This design was run with modified .lib files in place of the original ASAP7 PDK's. Gate delays, capacitances and power were changed (see the excerpt below), so these are not the results of the original ASAP7. The PDK's .lef, .gds and wire RC files are unchanged.

<file path="src/rtl/fetch_unit.sv">
// fetch_unit: instruction-fetch stage, owns pc_F and the F/D register, single outstanding imem request
// Ports: clk/rst (async active-high), stall/flush/flush_pc from hazard/execute,
//        imem_req/imem_addr/imem_ready request side, imem_rvalid/imem_rdata response side,
//        pc_F fetch PC, ir_FD/pc_FD/valid_FD F/D pipeline register.
// Optional: define FETCH_PERF_EN to add fetch_bubbles, a saturating count of data-starved bubbles.
module fetch_unit #(
   parameter int               Width    = 32,
   parameter logic [Width-1:0] RESET_PC = '0,
   parameter logic [Width-1:0] NOP      = 32'h0000_0013
) (
   input  logic             clk,
   input  logic             rst,
   input  logic             stall,
   input  logic             flush,
   input  logic [Width-1:0] flush_pc,
   output logic             imem_req,
   output logic [Width-1:0] imem_addr,
   input  logic             imem_ready,
   input  logic             imem_rvalid,
   input  logic [Width-1:0] imem_rdata,
   output logic [Width-1:0] pc_F,
   output logic [Width-1:0] ir_FD,
   output logic [Width-1:0] pc_FD,
   output logic             valid_FD
`ifdef FETCH_PERF_EN
   ,
   output logic [31:0]      fetch_bubbles
`endif
);
   typedef enum logic [1:0] {S_REQ, S_WAIT, S_DROP} state_t;
   state_t           state, state_n;
   logic [Width-1:0] req_pc, hold_ir, hold_pc;
   logic             hold_full, accept, resp;
   // a full hold buffer means the response is parked, so no new request may go out
   assign imem_req  = !rst && state == S_REQ && !hold_full && !flush;
   assign imem_addr = pc_F;
   assign accept    = imem_req && imem_ready;
   assign resp      = state == S_WAIT && imem_rvalid;
   always_comb begin
      state_n = state;
      if (accept)
         state_n = S_WAIT;
      else if (state != S_REQ && imem_rvalid)
         state_n = S_REQ;
      else if (state == S_WAIT && flush)
         state_n = S_DROP;
   end
   always_ff @(posedge clk or posedge rst) begin
      if (rst) begin
         state     <= S_REQ;
         pc_F      <= RESET_PC;
         req_pc    <= '0;
         hold_full <= 1'b0;
         hold_ir   <= '0;
         hold_pc   <= '0;
         ir_FD     <= NOP;
         pc_FD     <= '0;
         valid_FD  <= 1'b0;
      end else begin
         state <= state_n;
         pc_F  <= flush ? flush_pc : accept ? pc_F + Width'(4) : pc_F;
         if (accept)
            req_pc <= pc_F;
         if (flush) begin
            ir_FD     <= NOP;
            valid_FD  <= 1'b0;
            hold_full <= 1'b0;
         end else if (stall) begin
            // F/D frozen: park an arriving word with its PC until the stall lifts
            if (resp) begin
               hold_full <= 1'b1;
               hold_ir   <= imem_rdata;
               hold_pc   <= req_pc;
            end
         end else if (hold_full) begin
            ir_FD     <= hold_ir;
            pc_FD     <= hold_pc;
            valid_FD  <= 1'b1;
            hold_full <= 1'b0;
         end else if (resp) begin
            ir_FD    <= imem_rdata;
            pc_FD    <= req_pc;
            valid_FD <= 1'b1;
         end else begin
            ir_FD    <= NOP;
            valid_FD <= 1'b0;
         end
      end
   end
`ifdef FETCH_PERF_EN
   always_ff @(posedge clk or posedge rst) begin
      if (rst)
         fetch_bubbles <= '0;
      else if (!flush && !stall && !hold_full && !resp && fetch_bubbles != '1)
         fetch_bubbles <= fetch_bubbles + 32'd1;
   end
`endif
endmodule

</file>
<file path="config.mk">
export PLATFORM = asap7
export DESIGN_NAME = fetch_unit
export DESIGN_NICKNAME = d
export VERILOG_FILES = /design/src/rtl/fetch_unit.sv
export SDC_FILE = /design/constraint.sdc
export NUM_CORES = 1
export LEC_CHECK = 0
export ABC_AREA = 1
export ABC_CLOCK_PERIOD_IN_PS = 2560
export BUFFER_PORTS_ARGS = -buffer_cell BUFx2_ASAP7_75t_R
export CAP_MARGIN = 15
export CORE_ASPECT_RATIO = 1.5
export CORE_MARGIN = 1.5
export CORE_UTILIZATION = 60
export CORNER = TC
export DETAILED_ROUTE_END_ITERATION = 6
export GPL_ROUTABILITY_DRIVEN = 0
export PLACE_DENSITY = 0.85
export SLEW_MARGIN = 0
export SYNTH_ARGS = -nofsm -noshare
export SYNTH_HDL_FRONTEND = slang
export SYNTH_SLANG_ARGS = --single-unit
export TC_NLDM_LIB_FILES = /design/modified/asap7sc7p5t_AO_RVT_TT_nldm_211120.lib /design/modified/asap7sc7p5t_INVBUF_RVT_TT_nldm_220122.lib /design/modified/asap7sc7p5t_OA_RVT_TT_nldm_211120.lib /design/modified/asap7sc7p5t_SIMPLE_RVT_TT_nldm_211120.lib /design/modified/asap7sc7p5t_SEQ_RVT_TT_nldm_220123.lib
</file>
<file path="constraint.sdc">
# times in ps, capacitances in fF
create_clock -name clk -period 2560 [get_ports clk]
set_clock_uncertainty 10 [all_clocks]
set_input_delay 384 -clock clk [delete_from_list [all_inputs] [get_ports clk]]
set_output_delay 384 -clock clk [all_outputs]
set_load 0.5 [all_outputs]
</file>
<file path="asap7_excerpts/config.mk">
# From asap7/config.mk (excerpt)
# A value set with ?= is a default, which the design's own settings replace.
export DONT_USE_CELLS          = *x1p*_ASAP7* *xp*_ASAP7*
export DONT_USE_CELLS          += SDF* ICG*
export MIN_ROUTING_LAYER       ?= M2
export MIN_CLK_ROUTING_LAYER   ?= M4
export MAX_ROUTING_LAYER       ?= M7
</file>
<file path="asap7_excerpts/tech.lef">
# From asap7/lef/asap7_tech_1x_201209.lef (excerpt)
LAYER M2
  TYPE ROUTING ;
  DIRECTION HORIZONTAL ;
  WIDTH 0.018 ;
  PITCH 0.045 0.036 ;
END M2
LAYER M3
  TYPE ROUTING ;
  DIRECTION VERTICAL ;
  PITCH 0.036 ;
  WIDTH 0.018 ;
END M3
LAYER M4
  TYPE ROUTING ;
  DIRECTION HORIZONTAL ;
  PITCH 0.048 ;
  WIDTH 0.024 ;
END M4
LAYER M5
  TYPE ROUTING ;
  DIRECTION VERTICAL ;
  PITCH 0.048 ;
  WIDTH 0.024 ;
END M5
LAYER M6
  TYPE ROUTING ;
  DIRECTION HORIZONTAL ;
  PITCH 0.064 ;
  WIDTH 0.032 ;
END M6
LAYER M7
  TYPE ROUTING ;
  DIRECTION VERTICAL ;
  PITCH 0.064 ;
  WIDTH 0.032 ;
  TYPE ROUTING ;
  DIRECTION VERTICAL ;
END M7
# From asap7/lef/asap7sc7p5t_28_R_1x_220121a.lef (excerpt)
SITE asap7sc7p5t
  CLASS CORE ;
  SIZE 0.054 BY 0.270 ;
END asap7sc7p5t
</file>
<file path="asap7_excerpts/setRC.tcl">
# From asap7/setRC.tcl (excerpt)
# Resistance in kohm and capacitance in fF, per um of wire. Final timing uses extracted values instead.
set_layer_rc -layer M2 -resistance 4.62311E-02 -capacitance 1.84542E-01
set_layer_rc -layer M3 -resistance 3.63251E-02 -capacitance 1.53955E-01
set_layer_rc -layer M4 -resistance 2.03083E-02 -capacitance 1.89434E-01
set_layer_rc -layer M5 -resistance 1.93005E-02 -capacitance 1.71593E-01
set_layer_rc -layer M6 -resistance 1.18619E-02 -capacitance 1.76146E-01
set_layer_rc -layer M7 -resistance 1.25311E-02 -capacitance 1.47030E-01
set_wire_rc -signal -resistance 3.23151E-02 -capacitance 1.73323E-01
set_wire_rc -clock -resistance 5.13971E-02 -capacitance 1.44549E-01
</file>
<file path="asap7_excerpts/modified/cells.lib">
/* modified .lib: these are not the original PDK's values */
/* An excerpt, not the whole library; the values are the modified ones that the flow read. It holds,
   for a selection of cell families, the type with the most total area after synthesis of run 1. It
   also covers part of the worst setup path after layout of run 1. Some of that path's arcs have
   their delay table, with only the index points near the path's slews and loads. Further tables are
   examples, with their first few index points only. Units and nominal conditions, the same in each
   file, are given once. Other cells, attributes and tables are omitted. */
/* /design/modified/asap7sc7p5t_AO_RVT_TT_nldm_211120.lib (modified) */
library (asap7sc7p5t_AO_RVT_TT_nldm_211120) {
  delay_model : table_lookup;
  capacitive_load_unit (1,ff);
  leakage_power_unit : "1pW";
  time_unit : "1ps";
  voltage_unit : "1V";
  input_threshold_pct_fall : 50;
  input_threshold_pct_rise : 50;
  nom_voltage : 0.7;
  output_threshold_pct_fall : 50;
  output_threshold_pct_rise : 50;
  slew_lower_threshold_pct_fall : 10;
  slew_lower_threshold_pct_rise : 10;
  slew_upper_threshold_pct_fall : 90;
  slew_upper_threshold_pct_rise : 90;
  lu_table_template (delay_template_7x7_x1) {
    variable_1 : input_net_transition;
    variable_2 : total_output_net_capacitance;
  }
  power_lut_template (power_template_7x7_x1) {
    variable_1 : input_transition_time;
    variable_2 : total_output_net_capacitance;
  }
  cell (AO21x1_ASAP7_75t_R) {
    area : 0.08748;
    leakage_power () {
      value : 155.306;
    }
    pin (Y) {
      direction : output;
      function : "(A1 * A2) + (B)";
      max_capacitance : 46.08;
      timing () {
        related_pin : "A1";
        timing_sense : positive_unate;
        timing_type : combinational;
        cell_rise (delay_template_7x7_x1) {
          index_1 ("5, 10");
          index_2 ("0.72, 1.44");
          values ( \
            "21.877, 26.171", \
            "23.3307, 27.6225" \
          );
        }
      }
      internal_power () {
        related_pin : "B";
        when : "(!A1 * !A2)";
        rise_power (power_template_7x7_x1) {
          index_1 ("5, 10, 20");
          index_2 ("0.72, 1.44, 2.88");
          values ( \
            "0.0879326, 0.0914596, 0.0943472", \
            "0.0843134, 0.0876412, 0.0906349", \
            "0.0807673, 0.0835719, 0.0873497" \
          );
        }
      }
    }
    pin (A1) {
      direction : input;
      capacitance : 0.761754;
    }
    pin (A2) {
      direction : input;
      capacitance : 0.780927;
    }
    pin (B) {
      direction : input;
      capacitance : 0.78191;
    }
  }
}
/* /design/modified/asap7sc7p5t_INVBUF_RVT_TT_nldm_220122.lib (modified) */
library (asap7sc7p5t_INVBUF_RVT_TT_nldm_211120) {
  lu_table_template (delay_template_7x7_x1) {
    variable_1 : input_net_transition;
    variable_2 : total_output_net_capacitance;
  }
  cell (BUFx2_ASAP7_75t_R) {
    area : 0.0729;
    leakage_power () {
      value : 251.024;
    }
    pin (Y) {
      direction : output;
      function : "A";
      max_capacitance : 92.16;
      timing () {
        related_pin : "A";
        timing_sense : positive_unate;
        timing_type : combinational;
        cell_rise (delay_template_7x7_x1) {
          index_1 ("5, 10, 20");
          index_2 ("11.52, 23.04");
          values ( \
            "69.3746, 110.971", \
            "72.5969, 114.147", \
            "78.3326, 119.969" \
          );
        }
        cell_fall (delay_template_7x7_x1) {
          index_1 ("20, 40");
          index_2 ("1.44, 2.88");
          values ( \
            "43.3784, 48.8108", \
            "55.0938, 60.8273" \
          );
        }
      }
    }
    pin (A) {
      direction : input;
      capacitance : 0.721277;
    }
  }
  cell (INVx1_ASAP7_75t_R) {
    area : 0.04374;
    leakage_power () {
      value : 61.3906;
    }
    pin (Y) {
      direction : output;
      function : "!A";
      max_capacitance : 46.08;
      timing () {
        related_pin : "A";
        timing_sense : negative_unate;
        timing_type : combinational;
        cell_fall (delay_template_7x7_x1) {
          index_1 ("10, 20, 40");
          index_2 ("0.72, 1.44");
          values ( \
            "11.9552, 15.7474", \
            "15.6645, 20.7302", \
            "20.567, 27.625" \
          );
        }
      }
    }
    pin (A) {
      direction : input;
      capacitance : 0.576533;
    }
  }
  cell (INVx8_ASAP7_75t_R) {
    area : 0.1458;
    pin (Y) {
      direction : output;
      function : "!A";
      max_capacitance : 368.64;
      timing () {
        related_pin : "A";
        timing_sense : negative_unate;
        timing_type : combinational;
        cell_fall (delay_template_7x7_x1) {
          index_1 ("80, 160, 320");
          index_2 ("11.52, 23.04, 46.08, 92.16");
          values ( \
            "36.2599, 51.2988, 73.3719, 106.908", \
            "47.3382, 68.0103, 98.4607, 143.501", \
            "61.3013, 90.0049, 131.639, 193.479" \
          );
        }
      }
    }
    pin (A) {
      direction : input;
      capacitance : 4.28783;
    }
  }
}
/* /design/modified/asap7sc7p5t_OA_RVT_TT_nldm_211120.lib (modified) */
library (asap7sc7p5t_OA_RVT_TT_nldm_211120) {
  lu_table_template (delay_template_7x7_x1) {
    variable_1 : input_net_transition;
    variable_2 : total_output_net_capacitance;
  }
  cell (OAI22x1_ASAP7_75t_R) {
    area : 0.1458;
    leakage_power () {
      value : 380.039;
    }
    pin (Y) {
      direction : output;
      function : "(!A1 * !A2) + (!B1 * !B2)";
      max_capacitance : 46.08;
      timing () {
        related_pin : "A1";
        timing_sense : negative_unate;
        timing_type : combinational;
        cell_rise (delay_template_7x7_x1) {
          index_1 ("5, 10");
          index_2 ("0.72, 1.44, 2.88");
          values ( \
            "14.144, 18.1931, 26.0989", \
            "15.8504, 19.9114, 27.8818" \
          );
        }
      }
    }
    pin (A1) {
      direction : input;
      capacitance : 1.03816;
    }
    pin (A2) {
      direction : input;
      capacitance : 1.17195;
    }
    pin (B1) {
      direction : input;
      capacitance : 0.949386;
    }
    pin (B2) {
      direction : input;
      capacitance : 1.08814;
    }
  }
}
/* /design/modified/asap7sc7p5t_SIMPLE_RVT_TT_nldm_211120.lib (modified) */
library (asap7sc7p5t_SIMPLE_RVT_TT_nldm_211120) {
  lu_table_template (delay_template_7x7_x1) {
    variable_1 : input_net_transition;
    variable_2 : total_output_net_capacitance;
  }
  power_lut_template (power_template_7x7_x1) {
    variable_1 : input_transition_time;
    variable_2 : total_output_net_capacitance;
  }
  cell (AND2x2_ASAP7_75t_R) {
    area : 0.08748;
    leakage_power () {
      value : 274.108;
    }
    pin (Y) {
      direction : output;
      function : "(A * B)";
      max_capacitance : 92.16;
    }
    pin (A) {
      direction : input;
      capacitance : 0.463993;
    }
    pin (B) {
      direction : input;
      capacitance : 0.505269;
    }
  }
  cell (AND2x4_ASAP7_75t_R) {
    area : 0.1458;
    pin (Y) {
      direction : output;
      function : "(A * B)";
      max_capacitance : 184.32;
      timing () {
        related_pin : "B";
        timing_sense : positive_unate;
        timing_type : combinational;
        cell_fall (delay_template_7x7_x1) {
          index_1 ("80, 160");
          index_2 ("2.88, 5.76");
          values ( \
            "41.0327, 44.6408", \
            "54.1666, 58.0737" \
          );
        }
      }
    }
    pin (A) {
      direction : input;
      capacitance : 0.981907;
    }
    pin (B) {
      direction : input;
      capacitance : 0.94696;
    }
  }
  cell (NAND2x1_ASAP7_75t_R) {
    area : 0.08748;
    leakage_power () {
      value : 130.467;
    }
    pin (Y) {
      direction : output;
      function : "(!A) + (!B)";
      max_capacitance : 46.08;
    }
    pin (A) {
      direction : input;
      capacitance : 1.27734;
    }
    pin (B) {
      direction : input;
      capacitance : 1.27753;
    }
  }
  cell (NAND2x2_ASAP7_75t_R) {
    area : 0.1458;
    pin (Y) {
      direction : output;
      function : "(!A) + (!B)";
      max_capacitance : 92.16;
      timing () {
        related_pin : "A";
        timing_sense : negative_unate;
        timing_type : combinational;
        cell_rise (delay_template_7x7_x1) {
          index_1 ("10, 20");
          index_2 ("1.44, 2.88");
          values ( \
            "17.6422, 22.0444", \
            "22.9998, 27.4743" \
          );
        }
      }
    }
    pin (A) {
      direction : input;
      capacitance : 2.47944;
    }
    pin (B) {
      direction : input;
      capacitance : 2.63098;
    }
  }
  cell (NOR2x1_ASAP7_75t_R) {
    area : 0.08748;
    leakage_power () {
      value : 131.3;
    }
    pin (Y) {
      direction : output;
      function : "(!A * !B)";
      max_capacitance : 46.08;
      timing () {
        related_pin : "A";
        timing_sense : negative_unate;
        timing_type : combinational;
        cell_rise (delay_template_7x7_x1) {
          index_1 ("5, 10, 20");
          index_2 ("0.72, 1.44");
          values ( \
            "14.7189, 19.1684", \
            "17.1035, 21.5881", \
            "20.8895, 25.8797" \
          );
        }
      }
      internal_power () {
        related_pin : "B";
        rise_power (power_template_7x7_x1) {
          index_1 ("5, 10, 20");
          index_2 ("0.72, 1.44, 2.88");
          values ( \
            "0.25317, 0.258132, 0.261697", \
            "0.245144, 0.252778, 0.254896", \
            "0.239632, 0.243701, 0.24822" \
          );
        }
      }
    }
    pin (A) {
      direction : input;
      capacitance : 1.01137;
    }
    pin (B) {
      direction : input;
      capacitance : 1.02735;
    }
  }
  cell (TIEHIx1_ASAP7_75t_R) {
    area : 0.04374;
    leakage_power () {
      value : 1.16619;
    }
    pin (H) {
      direction : output;
      function : "1";
    }
  }
  cell (XOR2x2_ASAP7_75t_R) {
    area : 0.16038;
    leakage_power () {
      value : 313.476;
    }
    pin (Y) {
      direction : output;
      function : "(A * !B) + (!A * B)";
      max_capacitance : 92.16;
      timing () {
        related_pin : "A";
        timing_sense : positive_unate;
        timing_type : combinational;
        when : "!B";
        cell_rise (delay_template_7x7_x1) {
          index_1 ("5, 10, 20");
          index_2 ("1.44, 2.88");
          values ( \
            "32.4762, 37.9841", \
            "34.1769, 39.681", \
            "37.3304, 42.8088" \
          );
        }
      }
    }
    pin (A) {
      direction : input;
      capacitance : 0.865587;
    }
    pin (B) {
      direction : input;
      capacitance : 0.913709;
    }
  }
}
/* /design/modified/asap7sc7p5t_SEQ_RVT_TT_nldm_220123.lib (modified) */
library (asap7sc7p5t_SEQ_RVT_TT_nldm_220123) {
  lu_table_template (delay_template_7x7) {
    variable_1 : input_net_transition;
    variable_2 : total_output_net_capacitance;
  }
  power_lut_template (passive_power_template_7x1) {
    variable_1 : input_transition_time;
  }
  cell (DFFASRHQNx1_ASAP7_75t_R) {
    area : 0.37908;
    leakage_power () {
      value : 372.236;
    }
    pin (QN) {
      direction : output;
      function : "IQN";
      max_capacitance : 46.08;
      timing () {
        related_pin : "CLK";
        timing_sense : non_unate;
        timing_type : rising_edge;
        cell_rise (delay_template_7x7) {
          index_1 ("5, 10");
          index_2 ("0.72, 1.44, 2.88");
          values ( \
            "75.9033, 83.5794, 96.2024", \
            "78.4558, 86.1295, 98.761" \
          );
        }
      }
    }
    pin (CLK) {
      direction : input;
      capacitance : 0.499931;
      internal_power () {
        when : "(!D * !RESETN * !SETN * !QN)";
        rise_power (passive_power_template_7x1) {
          index_1 ("5, 10");
          values ( \
            "0.232302, 0.229774" \
          );
        }
      }
    }
    pin (D) {
      direction : input;
      capacitance : 0.606613;
    }
    pin (RESETN) {
      direction : input;
      capacitance : 0.798973;
    }
    pin (SETN) {
      direction : input;
      capacitance : 1.16581;
    }
    ff (IQN,IQNN) {
      clear : "!SETN";
      clocked_on : "CLK";
      next_state : "!D";
      preset : "!RESETN";
    }
  }
}
</file>
(results with the modified .lib)
; The excerpt's cells in the synthesized netlist of run 1
[synth_cells_by_type]
columns = lib_cell, count, area_um2
row1 = DFFASRHQNx1, 196, 74.300
row2 = AO21x1, 202, 17.671
row3 = NOR2x1, 131, 11.460
row4 = AND2x2, 113, 9.885
row5 = INVx1, 177, 7.742
row6 = BUFx2, 68, 4.957
row7 = OAI22x1, 25, 3.645
row8 = NAND2x1, 35, 3.062
row9 = XOR2x2, 12, 1.925
row10 = AND2x4, 2, 0.292
row11 = INVx8, 1, 0.146
row12 = NAND2x2, 1, 0.146
row13 = TIEHIx1, 1, 0.044
row14 = other types (16), 151, 16.490
row15 = all cells, 1115, 151.763

; Worst setup path after layout of run 1, arc by arc
; Loads are pin plus wire capacitance. Wire resistance can move a delay away from a plain table lookup.
[layout_path_start]
path_type = input to output
port_arrival_ps = 384.0
[layout_path_arcs]
columns = lib_cell, arc, edge_in_out, wire_delay_in_ps, input_slew_ps, load_fF, arc_delay_ps, t_out_ps
row1 = BUFx2, A to Y, rise to rise, 0.1, 0.2, 15.22, 78.0, 462.1
row2 = INVx8, A to Y, rise to fall, 3.5, 135.1, 41.68, 73.4, 538.9
row3 = AND2x4, B to Y, fall to fall, 2.0, 129.8, 3.36, 49.8, 590.6
row4 = NAND2x2, A to Y, fall to rise, 0.2, 17.6, 1.67, 22.4, 613.2
row5 = INVx1, A to Y, rise to fall, 0.1, 23.0, 1.36, 21.1, 634.4
row6 = BUFx2, A to Y, fall to fall, 0.1, 22.9, 0.78, 42.6, 677.0
[layout_path_end]
t_arrival_ps = 677.1
required_time_ps = 2166.0
path_slack_ps = 1488.9

(results with the modified .lib)
==> impl_metrics.py, run 1 <==
metrics = {
    "timing": {
        "tightestPinTransition_ps": 272,
        "timing_hold_violations_final": 0,
        "layout_setup_ws_ps": 1489,
        "relSlewSlack_pct": 15.1,
        "period_needed_ps": 1071,
        "grt_setup_unrepaired": "false",
        "max_freq_mhz": 934,
        "timing.final.max_slew_violations": 0,
        "totalNegativeSetupSlack_ps": 0,
        "report.final.setup_viol": 0,
        "final_min_period_over_clock_period_pct": 41.8,
        "final.hold.worst_slack_ps": 82.9,
    },
    "routing": {
        "wl_per_cell_um": 1.89,
        "detail_route.first_pass.iterations": 4,
        "remaining_drc_errors": 0,
        "routed_wl_um": 3020,
        "routed_via_density": 6.61,
        "drt_iter0_markers": 292,
        "final_antenna_net_count": 0,
        "vias": 10600,
    },
    "critical_path": {
        "worstSetupStartpointType": "primary input",
        "worstPathMaxFanout": 36,
        "crit_arrival_ps": 677,
        "critical-path-slowest-cell": "BUFx2",
        "crit_path_cell_trace": "BUFx2 -> INVx8 -> AND2x4 -> NAND2x2 -> INVx1 -> BUFx2",
        "endpoint_kind": "output pin",
        "critical_path.max_stage_delay_ps": 78,
        "worst-r2r-setup-slack_ps": 1779,
        "worst_path_most_repeated_cell": "BUFx2",
        "timing.setup.critical_path_class": "primary input to output pin",
        "cp_top_family": "buffers and inverters",
        "critical_path.n_buffers_inverters": 4,
        "timing.critical_path.required_ps": 2166,
    },
    "min_path": {
        "hp-class": "flop to flop",
    },
    "clock_network": {
        "cts_setup_buffers": 0,
        "ctsHtreeMaxLevel": 4,
        "maximum_root_to_sink_buffer_count": 2,
        "path_clk_slew_ps": 37,
        "cts_tree": "built",
        "cts_inserted_buffers": 17,
        "cts_root_buffer": "BUFx4",
        "clkLatencyLatePin_ps": 192,
        "clock_sinks": 196,
        "post_cts_resized": 0,
        "cts-hold-fix-buffers": 0,
    },
    "pwr": {
        "power_per_cell_area_nw_per_um2": 1800,
        "p_leak_uw": 0.182,
        "power.ir.vdd_worst_v": 0.000711,
    },
    "grt": {
        "globalRouteOverflowTotal": 0,
        "via_count_of_the_first_global_routing_pass": 9722,
        "grt_pass1_wl_um": 4850,
        "global_route.usage.total_pct": 10.2,
        "grt_start_max_net_pins": 87,
    },
    "yosys": {
        "yosys.area.top_type_share_pct": 49.0,
        "synth_area_leaders": "DFFASRHQNx1 (49%), AO21x1 (12%), NOR2x1 (7.6%)",
        "mappedNetlistArea_um2": 152,
        "postSynthAreaPerCell_um2": 0.136,
        "synth_sequential_area_ratio_pct": 49.0,
        "synth.ff_latch_count": 196,
        "yosys_warnings": 1,
        "synth_cells": 1115,
        "synth_cell_type_count": 29,
        "synth_area_leader_cell": "DFFASRHQNx1",
    },
    "cells_and_area": {
        "most-common-layout-cells": "AO21x1 (202), BUFx2 (199), DFFASRHQNx1 (196), TIEHIx1 (196), INVx1 (176)",
        "post_route_cells_drive_above_1_share_pct": 27.1,
        "antenna_cells": 0,
        "filler_cell_count": 1359,
        "finish.instance_area_um2": 177,
        "final_common_cell": "AO21x1",
        "layout_stage_area_growth_over_the_synthesis_result_pct": 16.7,
        "total_number_of_nets_in_the_final_design": 1515,
        "final_core_utilization_pct": 71.3,
    },
    "die": {
        "core_region_area_um2": 248,
        "die_area_um2": 359,
        "io_pins": 200,
        "die_w_um": 16.0,
        "die_height_um": 22.5,
        "rows": 71,
        "initial_core_util_pct": 61.1,
    },
    "placed_design": {
        "detailedPlace.worstSlack_ps": 1461,
        "portBuffers": 199,
        "place_area_um2": 172,
        "post-dp-hpwl_um": 2260,
    },
    "run_status": {
        "outcome": "finished, final reports clean",
    },
    "run": {
        "cap_violations": 0,
    },
}
-- worst paths after layout --
check                        startpoint      endpoint  cells past startpoint
setup / recovery                  flush      imem_req                      6
hold / removal             imem_addr[4]  imem_addr[4]                      1
setup reg to reg               state[0]    hold_ir[3]                      7
hold reg to reg            imem_addr[4]  imem_addr[4]                      1
max in group asynchronous           rst      ir_FD[0]                      4
min in group asynchronous           rst      ir_FD[7]                      2
-- layout make-up --
cell class	instances	area [um^2]	share of cell area, %
Tie cell	196	8.57	4.84
Clock buffer	19	3.83	2.16
Tap cell	142	4.14	2.34
Multi-Input combinational cell	630	60.3	34.0
Timing Repair Buffer	209	15.5	8.75
Clock inverter	12	1.47	0.831
Sequential cell	196	74.3	41.9
Inverter	195	9.03	5.09
-- routing by layer --
layer	global-route usage [%]	share of wire, %	wire (um)
M7	0	0	0
M6	0	0	0
M5	2.98	3.6	110
M4	2.78	11	347
M3	21.8	52	1560
M2	22.4	33	998
-- cell usage after synthesis, drive strengths merged --
cell type / n
AND3: 27
AOI22: 4
NAND2: 36
AND2: 115
DFFASRHQN: 196
BUF: 93
NOR2: 131
OAI22: 25
AO32: 30
TIEHI: 1
INV: 195
AOI21: 8
OA21: 5
AO22: 3
OAI21: 31
XOR2: 12
AO21: 203
-- where the power goes --
group	total [uW]	switching (uW)	leakage [uW]	internal, uW
registers	130	22.6	0.0420	107
logic	116	59.6	0.128	56.0
clock network	72.6	37.1	0.0121	35.5
total	318	119	0.182	199
-- registers in the layout, summed over array words and instances, names as in the netlist --
register,count
hold_full,1
hold_ir,32
hold_pc,32
imem_addr,32
ir_FD,32
pc_FD,32
req_pc,32
state,2
valid_FD,1
-- logic make-up (layout without fill, tap and decap cells) --
logic type | after synthesis | count (layout) | share of synthesized area [%]
buffers and inverters | 288 | 435 | 11.3
other | 1 | 196 | 0.0288
flip-flops | 196 | 196 | 49.0
XOR/XNOR | 12 | 12 | 1.27
AND/OR/NAND/NOR | 309 | 309 | 18.1
AO/OA/AOI/OAI | 309 | 309 | 20.4
-- worst reg2reg max path: stages, from the launching register on --
cell	delay, ps
DFFASRHQNx1	104
INVx1	49
AND3x1	38
BUFx3	100
AND2x4	123
BUFx3	222
NOR2x1	79
AO21x1	44
-- per-stage QoR --
| stage | power (uW) | std cells |
|---|---|---|
| after global routing | 330 | 1599 |
| after global placement | 246 | 1568 |
| after floorplan | 226 | 1310 |
| after CTS | 319 | 1599 |
| final | 318 | 1599 |
| after detailed placement | 248 | 1568 |
Note: power is estimated with default switching activity, not from simulation.
==> inputs of run 2 (changes only) <==
--- a/config.mk
+++ b/config.mk
@@ -6,16 +6,16 @@
 export NUM_CORES = 1
 export LEC_CHECK = 0
 export ABC_AREA = 1
-export ABC_CLOCK_PERIOD_IN_PS = 2560
+export ABC_CLOCK_PERIOD_IN_PS = 916
 export BUFFER_PORTS_ARGS = -buffer_cell BUFx2_ASAP7_75t_R
 export CAP_MARGIN = 15
 export CORE_ASPECT_RATIO = 1.5
 export CORE_MARGIN = 1.5
-export CORE_UTILIZATION = 60
+export CORE_UTILIZATION = 52
 export CORNER = TC
 export DETAILED_ROUTE_END_ITERATION = 6
 export GPL_ROUTABILITY_DRIVEN = 0
-export PLACE_DENSITY = 0.85
+export PLACE_DENSITY = 0.79
 export SLEW_MARGIN = 0
 export SYNTH_ARGS = -nofsm -noshare
 export SYNTH_HDL_FRONTEND = slang
==> constraint.sdc (replaced) <==
# times in ps, capacitances in fF
create_clock -name clk -period 916 [get_ports clk]
set_clock_uncertainty 10 [all_clocks]
set_input_delay 137.4 -clock clk [delete_from_list [all_inputs] [get_ports clk]]
set_output_delay 137.4 -clock clk [all_outputs]
set_load 0.5 [all_outputs]
(results with the modified .lib)
==> run 2 against run 1 <==
Compared with the run above:
- worst hold slack worse by 72 ps
- via count rose by 2.9%
- largest cell class unchanged
- register-to-register slack worse by 1400 ps
- critical endpoint unchanged
==> impl_metrics.py, run 2 (synthesized netlist as in run 1, its figures left out) <==
metrics = {
    "cells_and_area": {
        "layout_stage_area_growth_over_the_synthesis_result_pct": 23.4,
        "post_route_cells_drive_above_1_share_pct": 32.4,
        "total_number_of_nets_in_the_final_design": 1630,
        "finish.instance_area_um2": 187,
        "final_common_cell": "BUFx2",
        "filler_cell_count": 1536,
        "antenna_cells": 0,
        "most-common-layout-cells": "BUFx2 (311), AO21x1 (202), DFFASRHQNx1 (196), TIEHIx1 (196), INVx1 (177)",
    },
    "clock_network": {
        "clkLatencyLatePin_ps": 197,
        "cts_setup_buffers": 0,
        "post_cts_resized": 0,
        "cts_tree": "built",
        "cts_root_buffer": "BUFx4",
        "maximum_root_to_sink_buffer_count": 2,
        "ctsHtreeMaxLevel": 4,
        "cts_inserted_buffers": 17,
        "path_clk_slew_ps": 38,
        "clock_sinks": 196,
        "cts-hold-fix-buffers": 110,
    },
    "routing": {
        "routed_via_density": 6.29,
        "wl_per_cell_um": 1.88,
        "drt_iter0_markers": 211,
        "remaining_drc_errors": 0,
        "detail_route.first_pass.iterations": 4,
        "vias": 10900,
        "final_antenna_net_count": 0,
        "routed_wl_um": 3250,
    },
    "placed_design": {
        "place_area_um2": 173,
        "detailedPlace.worstSlack_ps": 221,
        "portBuffers": 199,
        "post-dp-hpwl_um": 2390,
    },
    "min_path": {
        "hp-class": "primary input to flop",
    },
    "timing": {
        "totalNegativeSetupSlack_ps": 0,
        "relSlewSlack_pct": 14.7,
        "final.hold.worst_slack_ps": 10.7,
        "layout_setup_ws_ps": 282,
        "tightestPinTransition_ps": 273,
        "grt_setup_unrepaired": "false",
        "final_min_period_over_clock_period_pct": 69.2,
        "timing_hold_violations_final": 0,
        "period_needed_ps": 634,
        "timing.final.max_slew_violations": 0,
        "report.final.setup_viol": 0,
        "max_freq_mhz": 1580,
    },
    "die": {
        "rows": 77,
        "initial_core_util_pct": 52.4,
        "io_pins": 200,
        "die_height_um": 23.9,
        "die_w_um": 16.9,
        "core_region_area_um2": 290,
        "die_area_um2": 405,
    },
    "pwr": {
        "p_leak_uw": 0.202,
        "power_per_cell_area_nw_per_um2": 4980,
        "power.ir.vdd_worst_v": 0.00156,
        "report.power.total_uw": 933,
    },
    "critical_path": {
        "timing.setup.critical_path_class": "flop to output pin",
        "worstSetupStartpointType": "flop",
        "endpoint_kind": "output pin",
        "worstPathMaxFanout": 6,
        "crit_arrival_ps": 487,
        "timing.critical_path.required_ps": 769,
    },
    "run": {
        "cap_violations": 0,
    },
    "grt": {
        "grt_pass1_wl_um": 5130,
        "via_count_of_the_first_global_routing_pass": 10100,
        "grt_start_max_net_pins": 73,
        "globalRouteOverflowTotal": 0,
        "global_route.usage.total_pct": 9.79,
    },
    "run_status": {
        "outcome": "finished, final reports clean",
    },
}
-- run 2: report_power, final --
group / switching (uW) / total (uW) / internal [uW]
logic: 171 / 335 / 163
registers: 63.2 / 363 / 300
clock network: 107 / 235 / 129
-- run 2: layer usage --
metal / share of wire [%] / wire [um] / vias to the layer above / track usage, %
M6: 0 / 0 / 0 / 0
M5: 2.7 / 89 / 0 / 2.50
M7: 0 / 0 / - / 0
M3: 52 / 1700 / 665 / 21.4
M2: 35 / 1130 / 5917 / 21.3
M4: 10 / 324 / 96 / 2.50
M1: - / - / 4189 / -
-- run 2: critical path: stages (launching register included) --
cell         delay (ps)
DFFASRHQNx1         153
AND2x4               52
NAND2x2              21
INVx1                22
BUFx2                43
-- run 2: worst paths after layout --
kind	slack (ps)	cells after the start	start	to
max	282	4	hold_full	imem_req
min in group asynchronous	28	4	rst	ir_FD[10]
min	11	4	flush_pc[0]	imem_addr[0]
max in group asynchronous	435	6	rst	pc_FD[21]
max reg2reg	337	7	state[0]	ir_FD[4]
min reg2reg	82	1	imem_addr[4]	imem_addr[4]
-- run 2: per-stage QoR --
step | util [%] | instances
finish | 64.7 | 1727
CTS | 64.6 | 1725
floorplan | - | 1310
global placement | 59.6 | 1583
global route | 64.7 | 1727
detailed placement | 59.6 | 1583
-- run 2: cell type report --
class | count | area (um^2) | share of cell area, %
clock buffers | 23 | 5.12 | 2.73
repair buffers | 324 | 24.1 | 12.9
flip-flops and latches | 196 | 74.3 | 39.7
tie cells | 196 | 8.57 | 4.58
multi-input cells | 630 | 60.3 | 32.2
clock inverters | 9 | 1.25 | 0.670
inverters | 195 | 9.13 | 4.87
well taps | 154 | 4.49 | 2.40
